[config.mk]
export PLATFORM = ihp-sg13g2
export DESIGN_NAME = keyboard
export DESIGN_NICKNAME = d
export VERILOG_FILES = /design/src/rtl/keyboard_pkg.sv /design/src/rtl/keyboard_debounce.sv /design/src/rtl/keyboard.sv
export SDC_FILE = /design/constraint.sdc
export NUM_CORES = 1
export LEC_CHECK = 0
export BUFFER_PORTS_ARGS = -buffer_cell sg13g2_buf_1
export CAP_MARGIN = 20
export CORE_UTILIZATION = 30
export DETAILED_ROUTE_END_ITERATION = 10
export PLACE_DENSITY = 0.52
export SYNTH_ARGS = -nofsm -noshare
export SYNTH_HDL_FRONTEND = slang
export SYNTH_SLANG_ARGS = --single-unit
[constraint.sdc]
create_clock -name sysclk -period 4.13 [get_ports sysclk]
set_input_delay 1.239 -clock sysclk [delete_from_list [all_inputs] [get_ports sysclk]]
set_output_delay 1.239 -clock sysclk [all_outputs]
set_load 0.01 [all_outputs]
[src/rtl/keyboard_pkg.sv]
// Shared definitions for the hex-key PS/2 style keyboard transmitter.
package keyboard_pkg;

    // Serial transmitter states
    typedef enum logic [2:0] {
        IDLE,
        START,
        DATA,
        PARITY,
        STOP,
        GAP
    } tx_state_t;

    // Break prefix sent ahead of the make code on key release
    localparam logic [7:0] BREAK_CODE = 8'hF0;

    // Pending byte storage; a release needs two slots, a press needs one
    localparam int QUEUE_DEPTH = 3;

    // Set 2 make codes for the hex digit keys, indexed by key number 0..F
    localparam logic [15:0][7:0] SCAN_TABLE = {
        8'h2B, 8'h24, 8'h23, 8'h21, 8'h32, 8'h1C, 8'h46, 8'h3E,
        8'h3D, 8'h36, 8'h2E, 8'h25, 8'h26, 8'h1E, 8'h16, 8'h45
    };

endpackage

[src/rtl/keyboard_debounce.sv]
// Button conditioner: two-flop synchronizer followed by a stable-time counter.
// The accepted level only moves after the synchronized input has disagreed
// with it for DEBOUNCE_CYCLES consecutive cycles; rise/fall pulse for one
// cycle together with the level change.
module debounce #(
    parameter int DEBOUNCE_CYCLES = 50_000
) (
    input  logic clk,
    input  logic rst_n,
    input  logic din,
    output logic level,
    output logic rise,
    output logic fall
);

    localparam int CW = $clog2(DEBOUNCE_CYCLES + 1);

    logic          sync1;
    logic          sync2;
    logic [CW-1:0] cnt;

    // Bring the asynchronous button into the clock domain
    always_ff @(posedge clk or negedge rst_n) begin
        if (!rst_n) begin
            sync1 <= 1'b0;
            sync2 <= 1'b0;
        end else begin
            sync1 <= din;
            sync2 <= sync1;
        end
    end

    // Count consecutive disagreeing cycles; any agreement restarts the count
    always_ff @(posedge clk or negedge rst_n) begin
        if (!rst_n) begin
            level <= 1'b0;
            cnt   <= '0;
            rise  <= 1'b0;
            fall  <= 1'b0;
        end else begin
            rise <= 1'b0;
            fall <= 1'b0;
            if (sync2 != level) begin
                if (cnt == CW'(DEBOUNCE_CYCLES - 1)) begin
                    level <= sync2;
                    cnt   <= '0;
                    rise  <= sync2;
                    fall  <= ~sync2;
                end else begin
                    cnt <= cnt + 1'b1;
                end
            end else begin
                cnt <= '0;
            end
        end
    end

endmodule

[src/rtl/keyboard.sv]
// Single-button hex keyboard: debounced press/release events become set 2
// make/break bytes, queued and shifted out as 11-bit odd-parity frames.
module keyboard
    import keyboard_pkg::*;
#(
    parameter int CLK_HZ          = 50_000_000,
    parameter int DEBOUNCE_CYCLES = CLK_HZ / 1_000,
    parameter int BIT_CYCLES      = CLK_HZ / 10_000,
    parameter int GAP_BITS        = 2
) (
    input  logic sysclk,
    input  logic rst_n,
    input  logic sw1,
    input  logic sw2,
    input  logic sw3,
    input  logic sw4,
    input  logic btn,
    output logic out
);

    localparam int GAP_CYCLES = ((GAP_BITS > 0) ? GAP_BITS : 1) * BIT_CYCLES;
    localparam int TW         = $clog2(GAP_CYCLES + BIT_CYCLES + 1);

    logic       btn_level;
    logic       btn_rise;
    logic       btn_fall;
    logic [3:0] key_idx;

    logic [7:0] q     [QUEUE_DEPTH];
    logic [7:0] q_n   [QUEUE_DEPTH];
    logic [1:0] q_cnt;
    logic [1:0] cnt_n;
    logic [1:0] base;
    logic [1:0] push_n;
    logic [7:0] push_b0;
    logic       press_ok;
    logic       release_ok;
    logic       pop;

    tx_state_t  state;
    logic [TW-1:0] timer;
    logic [2:0] bit_idx;
    logic [7:0] shreg;
    logic       par_bit;
    logic       bit_done;
    logic       gap_done;

    debounce #(
        .DEBOUNCE_CYCLES(DEBOUNCE_CYCLES)
    ) u_debounce (
        .clk  (sysclk),
        .rst_n(rst_n),
        .din  (btn),
        .level(btn_level),
        .rise (btn_rise),
        .fall (btn_fall)
    );

    // Events are accepted only when the whole sequence fits; otherwise dropped
    assign press_ok   = btn_rise & btn_level & (q_cnt <= 2'(QUEUE_DEPTH - 1));
    assign release_ok = btn_fall & ~btn_level & (q_cnt <= 2'(QUEUE_DEPTH - 2));
    assign push_n     = press_ok ? 2'd1 : (release_ok ? 2'd2 : 2'd0);
    assign push_b0    = press_ok ? SCAN_TABLE[{sw4, sw3, sw2, sw1}] : BREAK_CODE;

    assign bit_done = (timer == TW'(BIT_CYCLES - 1));
    assign gap_done = (timer == TW'(GAP_CYCLES - 1));
    assign pop      = (q_cnt != 2'd0) &&
                      ((state == IDLE) || ((state == GAP) && gap_done));

    // Next queue contents: head pop shifts down, pushes append after survivors
    always_comb begin
        q_n   = q;
        cnt_n = q_cnt;
        if (pop) begin
            for (int i = 0; i < QUEUE_DEPTH - 1; i++) q_n[i] = q[i+1];
            cnt_n = q_cnt - 2'd1;
        end
        base = cnt_n;
        for (int i = 0; i < QUEUE_DEPTH; i++) begin
            if ((push_n != 2'd0) && (base == 2'(i)))
                q_n[i] = push_b0;
            if ((push_n == 2'd2) && ((base + 2'd1) == 2'(i)))
                q_n[i] = SCAN_TABLE[key_idx];
        end
        cnt_n = base + push_n;
    end

    // Queue storage and the key latched at press time for the later break
    always_ff @(posedge sysclk or negedge rst_n) begin
        if (!rst_n) begin
            for (int i = 0; i < QUEUE_DEPTH; i++) q[i] <= '0;
            q_cnt   <= '0;
            key_idx <= '0;
        end else begin
            q     <= q_n;
            q_cnt <= cnt_n;
            if (btn_rise) key_idx <= {sw4, sw3, sw2, sw1};
        end
    end

    // Frame transmitter: start, 8 data LSB first, odd parity, stop, gap
    always_ff @(posedge sysclk or negedge rst_n) begin
        if (!rst_n) begin
            state   <= IDLE;
            out     <= 1'b1;
            timer   <= '0;
            bit_idx <= '0;
            shreg   <= '0;
            par_bit <= 1'b0;
        end else begin
            case (state)
                IDLE: begin
                    out   <= 1'b1;
                    timer <= '0;
                    if (pop) begin
                        shreg   <= q[0];
                        par_bit <= ~^q[0];
                        state   <= START;
                        out     <= 1'b0;
                    end
                end
                START: begin
                    if (bit_done) begin
                        timer   <= '0;
                        bit_idx <= '0;
                        out     <= shreg[0];
                        state   <= DATA;
                    end else begin
                        timer <= timer + 1'b1;
                    end
                end
                DATA: begin
                    if (bit_done) begin
                        timer <= '0;
                        if (bit_idx == 3'd7) begin
                            out   <= par_bit;
                            state <= PARITY;
                        end else begin
                            bit_idx <= bit_idx + 3'd1;
                            shreg   <= shreg >> 1;
                            out     <= shreg[1];
                        end
                    end else begin
                        timer <= timer + 1'b1;
                    end
                end
                PARITY: begin
                    if (bit_done) begin
                        timer <= '0;
                        out   <= 1'b1;
                        state <= STOP;
                    end else begin
                        timer <= timer + 1'b1;
                    end
                end
                STOP: begin
                    if (bit_done) begin
                        timer <= '0;
                        state <= GAP;
                    end else begin
                        timer <= timer + 1'b1;
                    end
                end
                GAP: begin
                    if (gap_done) begin
                        timer <= '0;
                        if (pop) begin
                            shreg   <= q[0];
                            par_bit <= ~^q[0];
                            out     <= 1'b0;
                            state   <= START;
                        end else begin
                            state <= IDLE;
                        end
                    end else begin
                        timer <= timer + 1'b1;
                    end
                end
                default: begin
                    state <= IDLE;
                    out   <= 1'b1;
                    timer <= '0;
                end
            endcase
        end
    end

endmodule

Word-level counts from Yosys, hierarchy flattened
Memory sizes are Yosys's and may differ from the RTL's. Cells that the tools add are included.

Register bits after elaboration: 81. ROM bits: 256. Bits of input ports: 7. Output and inout port bits: 1. Memories kept: 2.

Memory list: (name not given) (words 16, bits a word 8, read ports 1, clocked after Yosys merged registers in 0, write ports 0, line keyboard.sv:83) `q_n[i] = SCAN_TABLE[key_idx];`; (name not given) (words 16, bits a word 8, read ports 1, clocked after Yosys merged registers in 0, write ports 0, line keyboard.sv:63) `assign push_b0 = press_ok ? SCAN_TABLE[{sw4, sw3, sw2, sw1}] : BREAK_CODE;`.

Add/subtract/negate cells: 6. Magnitude comparators: 4. Equal/unequal tests: 24. Muxes and demuxes: 51. Bitwise operators: 7. Reduce and logical (&&, ||, !) cells: 28.

Operator list (count): 2-to-1 mux 8 bit (13); 2-to-1 mux 16 bit (3); 2-to-1 mux 3 bit (10); 2-to-1 mux 14 bit (2); case mux 14 bit (2 select lines) (1); case mux 8 bit (3 select lines) (1); != test 2 bit, second input constant (9); case mux 3 bit (6 select lines) (1); adder 16 x 1 -> 16 bit, second input constant (1); equality test 16 bit, second input constant (1); adder 14 x 1 -> 14 bit, second input constant (1); equality test 14 x 13 -> 1 bit, second input constant (1); equality test 14 bit, second input constant (1); 2-to-1 mux 1 bit (14); less-than comparator 4 x 5 -> 1 bit, second input constant (2); nonzero test 2 bit (5); equality test 3 bit, second input constant (3); nonzero test 3 bit (3); logical AND 1 bit (8); AND reduction 4 bit (2); XNOR reduction 8 bit (1); AND reduction 7 bit (1); equality test 2 bit, second input constant (3); equality test 3 x 2 -> 1 bit, second input constant (2); 21 further kinds (31).

Longest topological paths before layout
Gate-level depths: netlist (run 1).

Word-level depth: 9. Depth in mapped cells: 11.

Modules after synthesis
A second synthesis (run 1) with hierarchy kept.

Cells, all modules: 552. Area total of the unflattened synthesis: 8594.3 um^2.

By module, submodules not included: keyboard (times used 1, cells an instance 460, area each 6834.3 um^2, seq. area each 2939.3 um^2); debounce (times used 1, cells an instance 92, area each 1760.0 um^2, seq. area each 1028.8 um^2).

Worst setup path before layout (run 1)
No wires, ideal clock.

Path type: input-to-reg. Start point: in sw3. End point: reg q[11] (netlist bit). Library setup time: 0.129 ns. Data arrival time: 2.058 ns. Data required time: 4.001 ns. Slack: 1.943 ns. Stages: 8. Cells stage by stage: buf_1 > or2_1 > a21oi_1 > nor3_1 > nand4_1 > o21ai_1 > a221oi_1 > o21ai_1.

Longest elaborated chain between the ends: 5.

RTL lines: start, declared (line keyboard.sv:15) `input logic sw3,`; memory (16 x 8 bit); 2-to-1 mux 8 bit (implied by the code) (line keyboard.sv:63); 2-to-1 mux 8 bit (line keyboard.sv:63); 2-to-1 mux 8 bit (line keyboard.sv:80) `if ((push_n != 2'd0) && (base == 2'(i)))`; 2-to-1 mux 8 bit (line keyboard.sv:82) `if ((push_n == 2'd2) && ((base + 2'd1) == 2'(i)))`; end signal, assigned (line keyboard.sv:95) `q <= q_n;`; end, declared (line keyboard.sv:29) `logic [7:0] q [QUEUE_DEPTH];`.

No other way between the ends. The select of a mux whose other input is x is not followed. A chain may end at the register's enable or synchronous reset.

Worst setup path in the final report (run 1)
Ends and elaborated chain as after synthesis.

==> results.py, run 1 <==
metrics = {
    "synth": {
        "synth-compound-area-share_pct": 12.8,
        "synth.cell_area_um2": 8510,
        "muxShareOfSynthArea_pct": 5.33,
        "synth_nets": 533,
        "synth.most_common_cell": "dfrbpq_1",
        "yosys_most_used_dff": "dfrbpq_1",
        "yosys.cell_types.count": 36,
        "yosysWarnings": 1,
        "synth.avg_cell_area_um2": 16.2,
        "syn_inst": 526,
        "synth-seq-cells": 81,
        "synth_top_cells_by_area": "dfrbpq_1, mux2_1, o21ai_1",
        "yosys.area_share.simple_pct": 21.4,
        "synth_top_cell_area_share_pct": 46.6,
        "yosysSeqAreaShare_pct": 46.6,
        "ys_top_cells_by_count": "dfrbpq_1, nand2_1, o21ai_1",
        "synth_xor_area_share_pct": 6.65,
        "yosys.area.top_type": "dfrbpq_1",
        "synth_comb_area_leader": "simple AND/OR/NAND/NOR gates",
    },
    "clocking": {
        "cts_hold_buf": 0,
        "h-tree-depth": 4,
        "clkSinkCount": 81,
        "clk_latency_ns": 0.29,
        "cts_setup_buffers": 0,
        "cts.path.max_buffers": 2,
        "clk_pin_slew_ns": 0.03,
        "cts-root-buf": "buf_8",
        "cts_resized": 0,
        "numCtsBuffers": 17,
        "cts_tree": "built",
    },
    "pwr": {
        "pwr-share-seq_pct": 54.0,
        "p_int_w": 0.00164,
        "swShare_pct": 15.1,
        "power_density_nw_per_um2": 210,
        "clkPwrFrac_pct": 44.7,
        "p_comb_share_pct": 1.4,
        "switchingPower_w": 0.000291,
        "leakagePower_nw": 1220,
        "peakVddDrop_uv": 4950,
    },
    "route": {
        "metal4_length_um": 124,
        "vias_per_cell": 6.38,
        "vias": 3571,
        "dr.pass1.iters": 4,
        "drc_errors": 0,
        "wl_metal2_mm": 7.26,
        "wl_per_cell_um": 24.2,
        "drt-initial-drc-count": 158,
        "routed_wl_mm": 13.6,
        "wl_metal3_mm": 6.18,
        "antenna_left": 0,
    },
    "global_routing": {
        "grt_pass1_wl_mm": 22.4,
        "grt_pass1_vias": 3664,
        "grt_usage_pct": 4.60,
        "grt_max_degree": 17,
        "globalRouteOverflowTotal": 0,
        "antenna_found_initial": 0,
    },
    "floorplanning": {
        "initial_utilization_pct": 30.5,
        "die_h_um": 203,
        "core_um2": 27900,
        "boundaryPins": 8,
        "tap_cells": 0,
        "die_area_um2": 41400,
        "die_w_um": 203,
        "rows": 44,
    },
    "timing": {
        "fmax_mhz": 462,
        "hold_viol": 0,
        "tns_ns": 0,
        "fin_crit_sh_pct": 52.4,
        "finClkSkew_ns": 0.00227,
        "finalMaxSlewViolations": 0,
        "tightest_slew_ns": 0.608,
        "grt_setup_unrepaired": "false",
        "hold_ws_ns": 0.194,
        "period_minus_slack_ns": 2.16,
        "drv_fanout": 1,
        "timing.slew.headroom_pct": 75.8,
        "setup_viol": 0,
    },
    "layout": {
        "fin_cells": 560,
        "fin_area_um2": 9190,
        "diodes": 0,
        "fin_nets": 554,
        "fill_cells": 1810,
        "drive_gt1_share_pct": 6.61,
        "area_growth_pct": 7.95,
    },
    "critical_path": {
        "crit_arrival_ns": 2.33,
        "path_max_fanout": 8,
        "cp.required_ns": 4.29,
        "worst_setup_path_start_kind": "input port",
        "r2r_setup_slack_ns": 1.97,
        "critPathCaptureType": "flip-flop",
        "reg2reg_depth": 9,
        "rr_endpoint": "q[6]$_DFFE_PN0P_",
        "worstSetupPathType": "in2reg",
        "r2r_start": "timer[3]$_DFF_PN0_",
    },
    "placement": {
        "place_area_um2": 8360,
        "place_congestion": 0.453,
        "io_buffer_count": 7,
        "place_hpwl_mm": 10.2,
        "dpl.cell_count": 528,
    },
    "job": {
        "cap_violations": 0,
    },
    "run_status": {
        "failed_checks": "fanout limit",
        "status": "finished with violations",
    },
    "hold_path": {
        "hp-start": "u_debounce.sync1$_DFF_PN0_",
        "hp-class": "reg2reg",
        "hold_end": "u_debounce.sync2$_DFF_PN0_",
        "min_path_cells": 0,
    },
}
cells in the final DEF (no fill, tap or decap), drive strengths merged:
cell and instances:
a21o 4, a21oi 32, a221oi 7, a22oi 15, and2 10, and3 9, and4 3, buf 56
dfrbpq 81, inv 47, mux2 25, nand2 55, nand2b 7, nand3 17, nand3b 1, nand4 8
nor2 52, nor2b 10, nor3 18, nor4 5, o21ai 50, or2 5, or3 2, or4 2
xnor2 27, xor2 12
power by group through the flow:
stage | clock network [W] | registers, W | logic (W)
finish | 0.000862 | 0.00104 | 0.0000264
global route | 0.000908 | 0.00104 | 0.0000298
CTS | 0.000877 | 0.00104 | 0.0000269
detailed placement | 0 | 0.00105 | 0.0000268
global placement | 0 | 0.00105 | 0.0000260
floorplan | 0 | 0.00105 | 0.0000105
critical path: stages:
cell and delay, ns:
buf_1 0.06, buf_1 0.15, or2_1 0.12, a21oi_1 0.06
nor3_1 0.24, nand4_1 0.18, o21ai_1 0.07, a221oi_1 0.09
o21ai_1 0.11
per-layer routing:
metal	track usage (%)	part of all wire [%]	up-vias
Metal5	0	0	-
Metal3	7.41	46	32
Metal2	11.4	54	1630
Metal1	-	-	1909
Metal4	0	0.91	0
cell type report:
class,count,area (µm²),share of cell area (%)
timing repair buffer,39,283,3.08
sequential,81,3970,43.2
inverter,32,174,1.90
clock inverter,15,81.6,0.889
multi-input combinational,376,3930,42.8
clock buffer,17,749,8.16
worst max path at each step:
| stage | start | to | slack, ns | cells past startpoint |
|---|---|---|---|---|
| finish | sw3 | q[11]$_DFFE_PN0P_ | 1.97 | 9 |
| CTS | timer[3]$_DFF_PN0_ | q[4]$_DFFE_PN0P_ | 2.00 | 9 |
| floorplan | sw3 | q[11]$_DFFE_PN0P_ | 1.94 | 8 |
| detailed placement | sw3 | q[11]$_DFFE_PN0P_ | 1.71 | 9 |
| global placement | sw3 | q[11]$_DFFE_PN0P_ | 1.77 | 9 |
| global route | timer[3]$_DFF_PN0_ | q[6]$_DFFE_PN0P_ | 1.81 | 9 |
flip-flops by register name (all words and copies together), names as in the netlist, 2 cells and up:
register	count
q	24
state	3
q_cnt	2
shreg	8
timer	14
u_debounce.cnt	16
key_idx	4
bit_idx	3
cell families after synthesis:
logic type / count (synthesis)
and+or+nand+nor: 204
AOI/OAI and AO/OA: 108
DFF: 81
buffers and inverters: 69
xor gates and xnor gates: 39
muxes: 25
stage by stage:
| step | worst slack, ns | total power (W) | utilization (%) |
|---|---|---|---|
| 2_1_floorplan | 1.94 | 0.00106 | - |
| 3_3_place_gp | 1.77 | 0.00108 | 29.9 |
| 3_5_place_dp | 1.71 | 0.00108 | 29.9 |
| 4_1_cts | 2.00 | 0.00194 | 32.9 |
| 5_1_grt | 1.81 | 0.00198 | 32.9 |
| 6_report | 1.97 | 0.00193 | 32.9 |
No activity file was read; power rests on OpenSTA's default activity.
==> run 2: changes to the inputs <==
==> constraint.sdc (replaced) <==
create_clock -name sysclk -period 2.15 [get_ports sysclk]
set_input_delay 0.645 -clock sysclk [delete_from_list [all_inputs] [get_ports sysclk]]
set_output_delay 0.645 -clock sysclk [all_outputs]
set_load 0.01 [all_outputs]
==> run 2 against run 1 <==
Compared with the run above:
- the flow still finishes with violations (fanout limit)
- total power grew 92%
- setup slack lost 1.6 ns
- sequential power is 92% higher
- cell area increased by 0.53%
- critical path depth fell by 1
- global-route usage about the same
- first-iteration DRC count is 0.63% higher
- largest cell class unchanged
==> results.py, run 2 (synthesized netlist as in run 1, its figures left out) <==
metrics = {
    "layout": {
        "fin_cells": 564,
        "final_common_cell": "dfrbpq_1",
        "top_regs": "q x24, u_debounce.cnt x16, timer x14",
        "final_cell_mix": "dfrbpq_1, nand2_1, o21ai_1, nor2_1, inv_1",
        "fill_cells": 1814,
        "area_growth_pct": 8.53,
        "fin_nets": 558,
        "drive_gt1_share_pct": 7.09,
        "diodes": 0,
        "regMostFlops": "q",
        "largest_reg_flops": 24,
    },
    "global_routing": {
        "antenna_found_initial": 0,
        "grt_pass1_wl_mm": 22.1,
        "globalRouteOverflowTotal": 0,
        "grt_max_degree": 17,
        "grt_pass1_vias": 3685,
        "grt_usage_pct": 4.57,
    },
    "clocking": {
        "clkSinkCount": 81,
        "cts_resized": 0,
        "cts_hold_buf": 0,
        "cts_tree": "built",
        "cts-root-buf": "buf_8",
        "clk_pin_slew_ns": 0.03,
        "clk_latency_ns": 0.30,
        "cts_setup_buffers": 0,
        "cts.path.max_buffers": 2,
        "numCtsBuffers": 17,
        "h-tree-depth": 4,
    },
    "critical_path": {
        "cp.required_ns": 2.33,
        "path_max_fanout": 7,
        "worst_setup_path_start_kind": "flip-flop",
        "crit_arrival_ns": 1.95,
        "critPathCaptureType": "flip-flop",
        "worstSetupPathType": "reg2reg",
    },
    "run_status": {
        "status": "finished with violations",
        "failed_checks": "fanout limit",
    },
    "pwr": {
        "power_density_nw_per_um2": 401,
        "leakagePower_nw": 1210,
        "finalPower_w": 0.00370,
        "peakVddDrop_uv": 4690,
    },
    "route": {
        "routed_wl_mm": 13.6,
        "vias": 3585,
        "drt-initial-drc-count": 159,
        "vias_per_cell": 6.36,
        "antenna_left": 0,
        "wl_per_cell_um": 24.1,
        "drc_errors": 0,
        "dr.pass1.iters": 4,
    },
    "floorplanning": {
        "die_area_um2": 41400,
        "initial_utilization_pct": 30.5,
        "die_w_um": 203,
        "tap_cells": 0,
        "core_um2": 27900,
        "rows": 44,
        "die_h_um": 203,
        "boundaryPins": 8,
    },
    "placement": {
        "dpl.cell_count": 532,
        "io_buffer_count": 7,
        "place_hpwl_mm": 10.2,
        "place_congestion": 0.457,
    },
    "timing": {
        "hold_viol": 0,
        "hold_ws_ns": 0.194,
        "finClkSkew_ns": 0.0126,
        "finalMaxSlewViolations": 0,
        "setup_viol": 0,
        "tightest_slew_ns": 0.543,
        "timing.slew.headroom_pct": 78.3,
        "fin_crit_sh_pct": 82.4,
        "period_minus_slack_ns": 1.77,
        "tns_ns": 0,
        "fmax_mhz": 564,
        "grt_setup_unrepaired": "false",
        "drv_fanout": 1,
    },
    "hold_path": {
        "hp-class": "reg2reg",
    },
    "job": {
        "cap_violations": 0,
    },
}
## run 2: cell count changes in the layout (fill, tap and decap cells not counted), sizes merged
cell,before,now
buf,56,60
## run 2: final cells by class
cell class / instances / area (µm²) / area share [%]
Clock inverter: 15 / 81.6 / 0.884
Multi-Input combinational cell: 376 / 3930 / 42.6
Timing Repair Buffer: 43 / 332 / 3.59
Sequential cell: 81 / 3970 / 43.0
Inverter: 32 / 174 / 1.89
Clock buffer: 17 / 749 / 8.11
## run 2: power by group
part           switching [W]  internal, W
Combinational      0.0000377    0.0000164
Clock               0.000514      0.00113
Sequential        0.00000347      0.00200
Total               0.000555      0.00315
## run 2: routing by layer
metal   routed length [µm]  GRT usage, %  part of all wire (%)  vias to the layer above
Metal5                   0             0                     0                        -
Metal4                 208             0                   1.5                        0
Metal3                6270          7.57                    46                       46
Metal2                7090          11.1                    52                     1627
Metal1                   -             -                     -                     1912
## run 2: through the flow
step           cell area [µm²]  setup WS [ns]  util (%)
2_1_floorplan             8510          0.557         -
5_1_grt                   9240          0.224      33.1
3_5_place_dp              8410          0.307      30.1
6_report                  9240          0.378      33.1
4_1_cts                   9240          0.388      33.1
3_3_place_gp              8410          0.346      30.1
## run 2: final timing paths
path                            depth (start not counted)                           to  slack (ns)                  startpoint
worst min-delay path                                    0   u_debounce.sync2$_DFF_PN0_        0.19  u_debounce.sync1$_DFF_PN0_
worst max-delay path                                    8             q[4]$_DFFE_PN0P_        0.38          timer[3]$_DFF_PN0_
min in group asynchronous                               1       bit_idx[1]$_DFFE_PN0P_        0.75                       rst_n
worst min register to register                          0   u_debounce.sync2$_DFF_PN0_        0.19  u_debounce.sync1$_DFF_PN0_
max in group asynchronous                               4  u_debounce.cnt[4]$_DFF_PN0_        0.94                       rst_n
worst max register to register                          8             q[4]$_DFFE_PN0P_        0.38          timer[3]$_DFF_PN0_
## run 2: worst max-delay path, cell delays in order, from the launching register on
cell and delay [ns]:
dfrbpq_1 0.22, nand4_1 0.23, nor4_2 0.22, nand3_1 0.18, nand2_2 0.11, buf_1 0.18, a21oi_1 0.17, buf_1 0.18
mux2_1 0.16
